[config.mk]
export PLATFORM = asap7
export DESIGN_NAME = sig_merge_arb
export DESIGN_NICKNAME = d
export VERILOG_FILES = /design/src/rtl/sig_merge_pkg.sv /design/src/rtl/sig_merge_fifo.sv /design/src/rtl/sig_merge_arb.sv
export SDC_FILE = /design/constraint.sdc
export NUM_CORES = 1
export LEC_CHECK = 0
export ABC_AREA = 1
export BUFFER_PORTS_ARGS = -buffer_cell BUFx2_ASAP7_75t_R
export CORE_MARGIN = 0.75
export CORE_UTILIZATION = 35
export CORNER = BC
export CTS_CLUSTER_DIAMETER = 40
export DETAILED_ROUTE_END_ITERATION = 8
export HOLD_SLACK_MARGIN = 10.0
export PLACE_DENSITY = 0.53
export REMOVE_ABC_BUFFERS = 1
export SKIP_LAST_GASP = 1
export SLEW_MARGIN = 20
export SYNTH_ARGS = -nofsm -noshare
export SYNTH_HDL_FRONTEND = slang
export SYNTH_HIERARCHICAL = 1
export SYNTH_MINIMUM_KEEP_SIZE = 0
export SYNTH_SLANG_ARGS = --single-unit
export TNS_END_PERCENT = 50
[constraint.sdc]
# times in ps, capacitances in fF
create_clock -name i_clk -period 340 [get_ports i_clk]
set_input_delay 34 -clock i_clk [delete_from_list [all_inputs] [get_ports i_clk]]
set_output_delay 34 -clock i_clk [all_outputs]
set_load 10 [all_outputs]
[src/rtl/sig_merge_pkg.sv]
// Shared constants and types for the two-channel signal merger.
package sig_merge_pkg;

    localparam int DW_DEF    = 8;
    localparam int DEPTH_DEF = 2;
    localparam int CNT_W     = 16;

    typedef logic [0:0] ch_id_t;

endpackage

[src/rtl/sig_merge_fifo.sv]
// Per-channel buffer: DEPTH-entry FIFO with count register and wrapping pointers.
// Latency: a pushed word is visible on o_dat the cycle after the push.
// Backpressure: o_full raises at DEPTH entries; pushes while full and pops while empty are ignored.
module sig_merge_fifo
    import sig_merge_pkg::*;
#(
    parameter int DW    = DW_DEF,
    parameter int DEPTH = DEPTH_DEF
) (
    input  logic          i_clk,
    input  logic          i_rst,
    input  logic          i_push,
    input  logic [DW-1:0] i_dat,
    input  logic          i_pop,
    output logic [DW-1:0] o_dat,
    output logic          o_empty,
    output logic          o_full
);

    localparam int PW = $clog2(DEPTH);
    localparam int CW = $clog2(DEPTH + 1);
    localparam logic [PW-1:0] PTR_MAX = PW'(DEPTH - 1);
    localparam logic [CW-1:0] CNT_MAX = CW'(DEPTH);

    logic [DW-1:0] mem_q [DEPTH];
    logic [DW-1:0] mem_d [DEPTH];
    logic [PW-1:0] wr_ptr_q, wr_ptr_d;
    logic [PW-1:0] rd_ptr_q, rd_ptr_d;
    logic [CW-1:0] cnt_q, cnt_d;
    logic          do_push, do_pop;

    assign o_empty = (cnt_q == '0);
    assign o_full  = (cnt_q == CNT_MAX);
    assign o_dat   = mem_q[rd_ptr_q];
    assign do_push = i_push && !o_full;
    assign do_pop  = i_pop && !o_empty;

    always_comb begin
        mem_d    = mem_q;
        wr_ptr_d = wr_ptr_q;
        rd_ptr_d = rd_ptr_q;
        cnt_d    = cnt_q;
        if (do_push) begin
            mem_d[wr_ptr_q] = i_dat;
            wr_ptr_d = (wr_ptr_q == PTR_MAX) ? '0 : wr_ptr_q + PW'(1);
        end
        if (do_pop) begin
            rd_ptr_d = (rd_ptr_q == PTR_MAX) ? '0 : rd_ptr_q + PW'(1);
        end
        case ({do_push, do_pop})
            2'b10:   cnt_d = cnt_q + CW'(1);
            2'b01:   cnt_d = cnt_q - CW'(1);
            default: cnt_d = cnt_q;
        endcase
    end

    always_ff @(posedge i_clk) begin
        if (i_rst) begin
            wr_ptr_q <= '0;
            rd_ptr_q <= '0;
            cnt_q    <= '0;
        end else begin
            wr_ptr_q <= wr_ptr_d;
            rd_ptr_q <= rd_ptr_d;
            cnt_q    <= cnt_d;
        end
        mem_q <= mem_d;
    end

endmodule

[src/rtl/sig_merge_arb.sv]
// Merges two valid/ready channels into one registered, source-tagged stream with round-robin grant.
// Latency: a word accepted in cycle N reaches o_sig_vld in N+2 at the earliest; 1 word/cycle sustained.
// Backpressure: output register holds while i_sig_rdy=0; o_sig_rdyN drops when its buffer is full.
// SIG_MERGE_CNT_EN adds 16-bit per-channel grant counters on o_cnt0/o_cnt1.
module sig_merge_arb
    import sig_merge_pkg::*;
#(
    parameter int DW    = DW_DEF,
    parameter int DEPTH = DEPTH_DEF
) (
    input  logic             i_clk,
    input  logic             i_rst,
    input  logic             i_sig_vld0,
    input  logic [DW-1:0]    i_sig_dat0,
    output logic             o_sig_rdy0,
    input  logic             i_sig_vld1,
    input  logic [DW-1:0]    i_sig_dat1,
    output logic             o_sig_rdy1,
    output logic             o_sig_vld,
    output logic [DW-1:0]    o_sig_dat,
    output logic             o_sig_src,
    input  logic             i_sig_rdy
`ifdef SIG_MERGE_CNT_EN
    ,
    output logic [CNT_W-1:0] o_cnt0,
    output logic [CNT_W-1:0] o_cnt1
`endif
);

    logic          rdy_en_q, rdy_en_d;
    ch_id_t        ptr_q, ptr_d;
    logic          vld_q, vld_d;
    logic [DW-1:0] dat_q, dat_d;
    ch_id_t        src_q, src_d;

    logic [DW-1:0] f_dat0, f_dat1;
    logic          f_empty0, f_empty1, f_full0, f_full1;
    logic          push0, push1, pop0, pop1;
    logic          load_en, gnt_vld;
    ch_id_t        gnt;

    // rdy_en_q keeps ready low through reset and for the first cycle after it, from a flop only.
    assign o_sig_rdy0 = rdy_en_q && !f_full0;
    assign o_sig_rdy1 = rdy_en_q && !f_full1;
    assign push0      = i_sig_vld0 && o_sig_rdy0;
    assign push1      = i_sig_vld1 && o_sig_rdy1;
    assign load_en    = !vld_q || i_sig_rdy;

    sig_merge_fifo #(.DW(DW), .DEPTH(DEPTH)) u_fifo0 (
        .i_clk  (i_clk),
        .i_rst  (i_rst),
        .i_push (push0),
        .i_dat  (i_sig_dat0),
        .i_pop  (pop0),
        .o_dat  (f_dat0),
        .o_empty(f_empty0),
        .o_full (f_full0)
    );

    sig_merge_fifo #(.DW(DW), .DEPTH(DEPTH)) u_fifo1 (
        .i_clk  (i_clk),
        .i_rst  (i_rst),
        .i_push (push1),
        .i_dat  (i_sig_dat1),
        .i_pop  (pop1),
        .o_dat  (f_dat1),
        .o_empty(f_empty1),
        .o_full (f_full1)
    );

    always_comb begin
        gnt_vld = 1'b0;
        gnt     = ptr_q;
        if (load_en) begin
            if (!f_empty0 && !f_empty1) begin
                gnt_vld = 1'b1;
                gnt     = ptr_q;
            end else if (!f_empty0) begin
                gnt_vld = 1'b1;
                gnt     = 1'b0;
            end else if (!f_empty1) begin
                gnt_vld = 1'b1;
                gnt     = 1'b1;
            end
        end
    end

    assign pop0 = gnt_vld && (gnt == 1'b0);
    assign pop1 = gnt_vld && (gnt == 1'b1);

    always_comb begin
        rdy_en_d = 1'b1;
        ptr_d    = ptr_q;
        vld_d    = vld_q;
        dat_d    = dat_q;
        src_d    = src_q;
        if (load_en) begin
            vld_d = gnt_vld;
            if (gnt_vld) begin
                dat_d = (gnt == 1'b1) ? f_dat1 : f_dat0;
                src_d = gnt;
                ptr_d = ~gnt;
            end
        end
    end

    always_ff @(posedge i_clk) begin
        if (i_rst) begin
            rdy_en_q <= 1'b0;
            ptr_q    <= 1'b0;
            vld_q    <= 1'b0;
            dat_q    <= '0;
            src_q    <= 1'b0;
        end else begin
            rdy_en_q <= rdy_en_d;
            ptr_q    <= ptr_d;
            vld_q    <= vld_d;
            dat_q    <= dat_d;
            src_q    <= src_d;
        end
    end

    assign o_sig_vld = vld_q;
    assign o_sig_dat = dat_q;
    assign o_sig_src = src_q;

`ifdef SIG_MERGE_CNT_EN
    logic [CNT_W-1:0] cnt0_q, cnt0_d, cnt1_q, cnt1_d;

    always_comb begin
        cnt0_d = cnt0_q;
        cnt1_d = cnt1_q;
        if (pop0) cnt0_d = cnt0_q + CNT_W'(1);
        if (pop1) cnt1_d = cnt1_q + CNT_W'(1);
    end

    always_ff @(posedge i_clk) begin
        if (i_rst) begin
            cnt0_q <= '0;
            cnt1_q <= '0;
        end else begin
            cnt0_q <= cnt0_d;
            cnt1_q <= cnt1_d;
        end
    end

    assign o_cnt0 = cnt0_q;
    assign o_cnt1 = cnt1_q;
`endif

endmodule
==> flow_metrics.tcl, run 1 <==
set metrics [dict create \
    status "finished, final reports clean" \
    clk_path_buf_depth 2 \
    holdCritPathClass "in2reg" \
    critPathLaunchType "register" \
    grtUsageTotal 0.0540 \
    io_buffer_count 32 \
    crit_path_max_incr_delay_ps 58 \
    endpoint_kind "register" \
    rr_worst_depth 9 \
    register_area_um2 15.2 \
    final_hold_viol_count 0 \
    drtAntennaViolNets 0 \
    rsz0062_at_grt "false" \
    multiInputGateArea_um2 20.8 \
    maxSlewHeadroom 0.618 \
    die_h_um 12.1 \
    critPathSlowestCell "DFFHQNx1" \
    crit_chain "INVx1, NOR2x1, NOR2x1, AND2x2, INVx1, AOI21x1, BUFx3, AO21x1, NAND2x1" \
    switching_share 0.366 \
    fin_worst_skew_ps 4.97 \
    die_x_um 12.1 \
    ir_worst_vdd_uv 3110 \
    timing.final.crit_share 0.760 \
    p_seq_frac 0.538 \
    clkTransAtPathRegs_ps 37 \
    antenna_cells 0 \
    place.gp.congestion 0.511 \
    ys_seq_area_frac 0.384 \
    crit_path_start "u_fifo0/cnt_q[0]" \
    critical_path_class "reg2reg" \
    yosys-top-cells-area "DFFHQNx1, NAND2x1, AOI21x1" \
    async_reset_ff_frac 0 \
    synth_flop_cell "DFFHQNx1" \
    die-area_um2 147 \
    setup_violations 0 \
    grt_pass1_wl_um 1030 \
    drv_cap 0 \
    cts-root-buf "BUFx2" \
    via_count 2339 \
    yosysWarningCount 34 \
    worstReg2RegEnd "u_fifo0/mem_q[3]" \
    layout_common_cells "BUFx2, DFFHQNx1, NAND2x1" \
    fin_tns_setup_ps 0 \
    netlist_instances 298 \
    htreeDepth 2 \
    finalPower_mw 0.655 \
    whs_path_depth 4 \
    syn_avg_cell_area_um2 0.133 \
    final_common_cell "BUFx2" \
    routedWlPerCell_um 1.43 \
    place_hpwl_um 446 \
    numCtsBuffers 5 \
    drt-pass1-iter-count 2 \
    drv_slew 0 \
    clock_sinks 52 \
    coreArea_um2 111 \
    grt_pass1_vias 2384 \
    regToRegStartpoint "u_fifo0/cnt_q[0]" \
    synth_cell_types 20 \
    yosysTopAreaCell "DFFHQNx1" \
    clock_latency_ps 45 \
    worstHoldStart "i_sig_dat1[6]" \
    ios 33 \
    fillers 599 \
    clock.fmax_ghz 3.87 \
    tightest_slew_ps 122 \
    synth_top_cell_area_share 0.384 \
    grt_max_degree 22 \
    synth_seq_cells 52 \
    drc_errors 0 \
    fin_nets 363 \
    crit_arrival_ps 292 \
    drive_gt1_frac 0.248 \
    area_growth_pct 12.2 \
    gr-total-overflow 0 \
    internal_power_mw 0.416 \
    worstPathMaxFanout 21 \
    fin_crit_ps 259 \
    pwr-share-clk 0.160 \
    power_switching_mw 0.240 \
    post_cts_resized 0 \
    tritoncts "done" \
    routed_wirelength_um 602 \
    viasPerCell 5.56 \
    powerDensity_nw_per_um2 14800 \
    cp_data_required_time_ps 374 \
    drtIter0Drc 39 \
    hold_path_end "u_fifo1/mem_q[6]" \
    r2r_slack_ps 81 \
    fp-row-count 39 \
    initial_core_util 0.355 \
    pwr-share-comb 0.302 \
    syn_area_um2 39.5 \
    p_leak_nw 24.8 \
]
==> critical path, delay by kind of cell (launching register included) <==
family | cells | cell delay [ps]
buffers and inverters | 3 | 72
flip-flops | 1 | 58
AO/OA/AOI/OAI | 2 | 54
AND/OR/NAND/NOR | 4 | 52
==> layer usage <==
metal	share of wire	GRT usage	wire [um]
M7	0	0	0
M2	0.44	0.117	267
M5	0.027	0.0175	16
M3	0.48	0.109	290
M4	0.045	0.0191	27
M6	0	0	0
==> cell families (layout without fill, tap and decap cells) <==
group	Yosys count	count (layout)	share of synthesized area
AND/OR/NAND/NOR	112	112	0.291
flip-flops	52	52	0.384
AO/OA/AOI/OAI	83	83	0.235
buffers and inverters	51	96	0.0896
==> layout make-up <==
| cell class | instances | share of cell area |
|---|---|---|
| flip-flops and latches | 52 | 0.342 |
| multi-input cells | 195 | 0.470 |
| clock buffers | 5 | 0.00822 |
| repair buffers | 52 | 0.0865 |
| inverters | 36 | 0.0375 |
| clock inverters | 3 | 0.00493 |
| well taps | 78 | 0.0513 |
==> metrics by stage <==
step | hold slack, ps | util | instance area (um2) | cells | setup slack, ps
finish | 13.3 | 0.398 | 44.3 | 421 | 81.4
global route | 10.2 | 0.398 | 44.3 | 421 | 71.5
detailed placement | 34.4 | 0.381 | 42.5 | 396 | 88.7
global placement | 34.0 | 0.381 | 42.5 | 396 | 93.2
floorplan | 28.7 | - | 37.6 | 283 | 24.6
CTS | 10.8 | 0.397 | 44.3 | 420 | 85.1
==> registers in the layout (all words and copies together) (netlist names) <==
register and count:
u_fifo0/cnt_q 2, u_fifo1/rd_ptr_q 1, ptr_q 1, o_sig_src 1, u_fifo1/mem_q 16, o_sig_vld 1, u_fifo1/cnt_q 2, u_fifo1/wr_ptr_q 1
o_sig_dat 8, u_fifo0/rd_ptr_q 1, u_fifo0/wr_ptr_q 1, rdy_en_q 1, u_fifo0/mem_q 16
==> how the worst max path moves through the flow <==
stage          cells after the start  slack [ps]                end
2_1_floorplan                      9          25  u_fifo0/mem_q[10]
3_3_place_gp                       9          93   u_fifo0/mem_q[5]
3_5_place_dp                       9          89   u_fifo0/mem_q[3]
4_1_cts                            9          85   u_fifo0/mem_q[3]
5_1_grt                            9          71   u_fifo0/mem_q[3]
6_report                           9          81   u_fifo0/mem_q[3]
==> power groups by stage <==
| stage | sequential, mW | clock, mW | combinational, mW |
|---|---|---|---|
| detailed placement | 0.362 | 0 | 0.196 |
| global placement | 0.363 | 0 | 0.194 |
| finish | 0.353 | 0.105 | 0.198 |
| floorplan | 0.358 | 0 | 0.165 |
| global route | 0.357 | 0.113 | 0.209 |
| CTS | 0.353 | 0.108 | 0.200 |
==> Yosys cell counts (2+ instances only) <==
master    count
AND2x2       12
AO21x1       20
AOI211x1      4
AOI21x1      34
BUFx12f       2
BUFx2         5
BUFx3         3
BUFx6f        5
DFFHQNx1     52
INVx1        32
INVx2         3
NAND2x1      50
NAND2x2       4
NAND3x1      18
NOR2x1       23
NOR2x2        3
OA21x2        2
OAI21x1      23
OR3x1         2
==> repair_timing <==
| action | CTS | global route |
|---|---|---|
| hold buffers | 16 | 1 |
| endpoints found under the hold margin | 32 | 1 |
| setup buffers | 0 | 0 |
No activity file was read; power rests on OpenSTA's default activity.
==> inputs of run 2 (changes only) <==
Clock period 340 ps to 250 ps, I/O delays scaled along.
==> run 2 against run 1 <==
Compared with the run above:
- routed wire length shrank 1.2%
- clock power up 110%
- clock skew decreased by 0.88 ps
- final cell count up 4.8%
- worst setup slack worse by 48 ps
- register-to-register slack worse by 48 ps
- sequential power up 35%
- hold slack got worse by 1.9 ps
- critical path depth down 1
- sequential share of layout area fell by 1.5 points
- design area increased by 4.7%
- critical endpoint is now u_fifo1/mem_q[10]
- die area did not move
==> flow_metrics.tcl, run 2 (same netlist as run 1, synthesis figures left out) <==
set metrics [dict create \
    multiInputGateArea_um2 20.8 \
    r2r_slack_ps 33 \
    crit_end "u_fifo1/mem_q[10]" \
    antenna_cells 0 \
    critical_path_class "reg2reg" \
    worstReg2RegEnd "u_fifo1/mem_q[10]" \
    rr_worst_depth 8 \
    gr-total-overflow 0 \
    clk_path_buf_depth 2 \
    drive_gt1_frac 0.289 \
    status "finished, final reports clean" \
    drc_errors 0 \
    routedWlPerCell_um 1.35 \
    worstPathMaxFanout 16 \
    clock.fmax_ghz 4.62 \
    fin_nets 383 \
    cts-root-buf "BUFx2" \
    crit_chain "INVx4, NOR2x1, NOR2x1, AND2x2, OAI21x1, NOR2x2, NAND2x1, OAI21x1" \
    crit_path_start "u_fifo1/cnt_q[0]" \
    clkTransAtPathRegs_ps 36 \
    cp_data_required_time_ps 282 \
    crit_arrival_ps 249 \
    grt_pass1_wl_um 1030 \
    via_count 2393 \
    place_hpwl_um 440 \
    grt_pass1_vias 2431 \
    crit_path_max_incr_delay_ps 57 \
    register_area_um2 15.2 \
    endpoint_kind "register" \
    die_h_um 12.1 \
    grt_max_degree 22 \
    ios 33 \
    tritoncts "done" \
    final_hold_viol_count 0 \
    fin_crit_ps 217 \
    die_x_um 12.1 \
    area_growth_pct 17.5 \
    fp-row-count 39 \
    clock_latency_ps 44 \
    wl_m3_um 288 \
    numCtsBuffers 5 \
    critPathSlowestCell "DFFHQNx1" \
    place.gp.congestion 0.513 \
    ir_worst_vdd_uv 5500 \
    final_util 0.417 \
    p_leak_nw 26.6 \
    layout_common_cells "BUFx2, DFFHQNx1, NAND2x1" \
    m4WireLength_um 28 \
    viasPerCell 5.43 \
    setup_violations 0 \
    powerDensity_nw_per_um2 21000 \
    timing.final.crit_share 0.866 \
    drtAntennaViolNets 0 \
    drt-pass1-iter-count 2 \
    hold_slack_ps 11.5 \
    maxSlewHeadroom 0.621 \
    drt-m2-wl_um 266 \
    final_common_cell "BUFx2" \
    fin_worst_skew_ps 4.08 \
    tightest_slew_ps 121 \
    rsz0062_at_grt "false" \
    coreArea_um2 111 \
    clock_sinks 52 \
    drtIter0Drc 40 \
    regToRegStartpoint "u_fifo1/cnt_q[0]" \
    initial_core_util 0.355 \
    critPathLaunchType "register" \
    io_buffer_count 32 \
    post_cts_resized 0 \
    grtUsageTotal 0.0530 \
    drv_slew 0 \
    holdCritPathClass "in2reg" \
    routed_wirelength_um 595 \
    drv_cap 0 \
    fillers 571 \
    htreeDepth 2 \
    die-area_um2 147 \
]
==> run 2: changes by cell type in the layout (fill, tap and decap cells not counted) <==
cell,change
INVx3,-2
BUFx6f,+1
BUFx24,+1
BUFx3,+3
BUFx2,+16
BUFx12,+1
==> run 2: how the worst min path moves through the flow <==
stage               cells past startpoint                 to               from
floorplan                               1       o_sig_dat[0]              i_rst
global placement                        1  u_fifo1/mem_q[13]  u_fifo1/mem_q[13]
detailed placement                      1  u_fifo1/mem_q[13]  u_fifo1/mem_q[13]
CTS                                     4   u_fifo0/mem_q[9]      i_sig_dat0[1]
global route                            4  u_fifo0/mem_q[11]      i_sig_dat0[3]
finish                                  4   u_fifo0/mem_q[9]      i_sig_dat0[1]
==> run 2: layout make-up <==
cell class,count,area share
flip-flops and latches,52,0.327
clock inverters,1,0.00157
multi-input cells,195,0.448
repair buffers,72,0.116
inverters,36,0.0358
clock buffers,7,0.0223
well taps,78,0.0490
==> run 2: repair_timing <==
item,CTS,global route
setup buffers,0,0
hold buffers,33,0
hold endpoints to repair,38,0
==> run 2: through the flow <==
step	instance area [um2]	std cells	total power, mW	worst slack, ps	setup TNS, ps
2_1_floorplan	37.6	283	0.712	-65.4	-941
3_3_place_gp	42.9	400	0.761	41.7	0
3_5_place_dp	42.9	400	0.762	38.5	0
4_1_cts	46.4	441	0.986	34.4	0
5_1_grt	46.4	441	1.01	24.3	0
6_report	46.4	441	0.977	33.4	0
==> run 2: power by group <==
part	internal, mW	switching [mW]	leakage [nW]
Clock	0.111	0.109	0.951
Combinational	0.113	0.169	17.4
Sequential	0.425	0.0515	8.20
Total	0.648	0.329	26.6
==> run 2: layer usage <==
layer / track usage / vias to the layer above / share of wire
M5: 0.0139 / 0 / 0.020
M1: - / 1077 / -
M3: 0.106 / 54 / 0.48
M2: 0.121 / 1243 / 0.45
M7: 0 / - / 0
M6: 0 / 0 / 0
M4: 0.0161 / 19 / 0.047
==> run 2: worst max-delay path, delay by kind of cell (launching register included) <==
| family | cells | cell delay (ps) |
|---|---|---|
| AO/OA/AOI/OAI | 2 | 30 |
| buffers and inverters | 1 | 15 |
| flip-flops | 1 | 57 |
| AND/OR/NAND/NOR | 5 | 95 |
==> inputs of run 3 (changes only) <==
Settings changed: BUFFER_PORTS_ARGS -buffer_cell BUFx2_ASAP7_75t_R to not set, DONT_BUFFER_PORTS set to 1, PLACE_DENSITY 0.53 to 0.5.
==> run 3 against run 2 <==
Compared with the run above:
- combinational power up 7.8%
- highest routed layer unchanged
- via count up 6.4%
- sequential cell count unchanged
- first-iteration DRC count down 57%
- clock skew up 0.61 ps
- critical path type unchanged
- design area up 3.5%
- largest cell class unchanged
==> flow_metrics.tcl, run 3 (same netlist as run 1, synthesis figures left out) <==
set metrics [dict create \
    grt.m3_usage 0.112 \
    final_util 0.431 \
    worstPathMaxFanout 20 \
    cts-root-buf "BUFx2" \
    maxSlewHeadroom 0.636 \
    clock.fmax_ghz 4.12 \
    htreeDepth 2 \
    tightest_slew_ps 117 \
    die-area_um2 147 \
    antenna_cells 0 \
    clock_latency_ps 43 \
    drv_cap 0 \
    drtAntennaViolNets 0 \
    ir_worst_vdd_uv 5360 \
    grt_pass1_wl_um 1090 \
    top_usage_layer "M2" \
    layout_common_cells "BUFx2, DFFHQNx1, NAND2x1" \
    rsz0062_at_grt "false" \
    fp-row-count 39 \
    numCtsBuffers 5 \
    endpoint_kind "register" \
    via_count 2547 \
    grtUsageTotal 0.0561 \
    clock_sinks 52 \
    grtUsagem2 0.127 \
    postLayoutSetupSlackWorst_ps 7.22 \
    fin_nets 407 \
    tritoncts "done" \
    final_common_cell "BUFx2" \
    drv_slew 0 \
    fin_crit_ps 243 \
    p_leak_nw 28.2 \
    setup_violations 0 \
    viasPerCell 5.48 \
    grt_use_m4 0.0175 \
    final_cell_area_um2 48.1 \
    clk_path_buf_depth 2 \
    place.gp.congestion 0.515 \
    die_h_um 12.1 \
    fin_worst_skew_ps 4.69 \
    drc_errors 0 \
    io_buffer_count 0 \
    initial_core_util 0.355 \
    cp_data_required_time_ps 287 \
    status "finished, final reports clean" \
    dpl_cell_area_um2 40.7 \
    drive_gt1_frac 0.333 \
    dp_slack_ps 32.1 \
    grt_pass1_vias 2549 \
    timing.final.crit_share 0.971 \
    grt_max_degree 21 \
    powerDensity_nw_per_um2 19700 \
    die_x_um 12.1 \
    routedWlPerCell_um 1.39 \
    ios 33 \
    holdCritPathClass "in2reg" \
    drt-pass1-iter-count 2 \
    crit_arrival_ps 280 \
    critPathLaunchType "register" \
    gr-total-overflow 0 \
    routed_wirelength_um 647 \
    area_growth_pct 21.6 \
    coreArea_um2 111 \
    critical_path_class "reg2reg" \
    post_cts_resized 0 \
    final_hold_viol_count 0 \
    drtIter0Drc 17 \
    clkTransAtPathRegs_ps 33 \
    hold_slack_ps 13.1 \
    place_hpwl_um 434 \
]
-- run 3: changes by cell type in the layout (fill, tap and decap cells not counted) --
cell    change
BUFx3       +6
BUFx24      -1
BUFx2      +17
BUFx6f      +2
-- run 3: per-layer routing --
metal | wire, um | vias up
M6 | 0 | 0
M3 | 311 | 59
M4 | 34 | 21
M7 | 0 | -
M2 | 287 | 1342
M5 | 14 | 0
M1 | - | 1125
-- run 3: critical path, stage by stage (launching register included) --
cell,delay [ps]
DFFHQNx1,60
NOR2x1,21
NOR2x1,12
AND2x2,15
INVx1,12
AOI21x1,32
BUFx6f,28
NAND3x1,9
BUFx2,16
NAND2x1,8
BUFx2,13
-- run 3: final cells by class --
class | count | area (um2)
multi-input cells | 195 | 20.8
flip-flops and latches | 52 | 15.2
clock inverters | 1 | 0.0729
clock buffers | 7 | 0.671
fillers | 599 | 63.4
well taps | 78 | 2.27
inverters | 36 | 1.66
repair buffers | 96 | 7.39
-- run 3: worst paths after layout --
kind | start | endpoint | slack, ps | cells past startpoint
setup / recovery | u_fifo0/cnt_q[1] | u_fifo0/mem_q[6] | 7 | 10
hold / removal | i_sig_dat0[0] | u_fifo0/mem_q[0] | 13 | 4
setup reg to reg | u_fifo0/cnt_q[1] | u_fifo0/mem_q[6] | 7 | 10
hold reg to reg | u_fifo1/mem_q[10] | u_fifo1/mem_q[10] | 36 | 1
-- run 3: repair_timing --
item / in CTS / in global routing
setup endpoints to repair: 0 / 2
setup buffers: 0 / 7
endpoints found under the hold margin: 52 / 4
hold buffers: 77 / 4
-- run 3: where the power goes --
group / leakage [nW] / switching, mW / internal, mW
Clock: 0.538 / 0.103 / 0.0622
Combinational: 19.5 / 0.175 / 0.128
Sequential: 8.20 / 0.0521 / 0.425
-- run 3: metrics by stage --
step	power, mW	TNS [ps]	instances
finish	0.945	0	465
global route	0.979	0	465
CTS	0.945	0	454
detailed placement	0.739	0	369
global placement	0.739	0	369
floorplan	0.712	-941	283
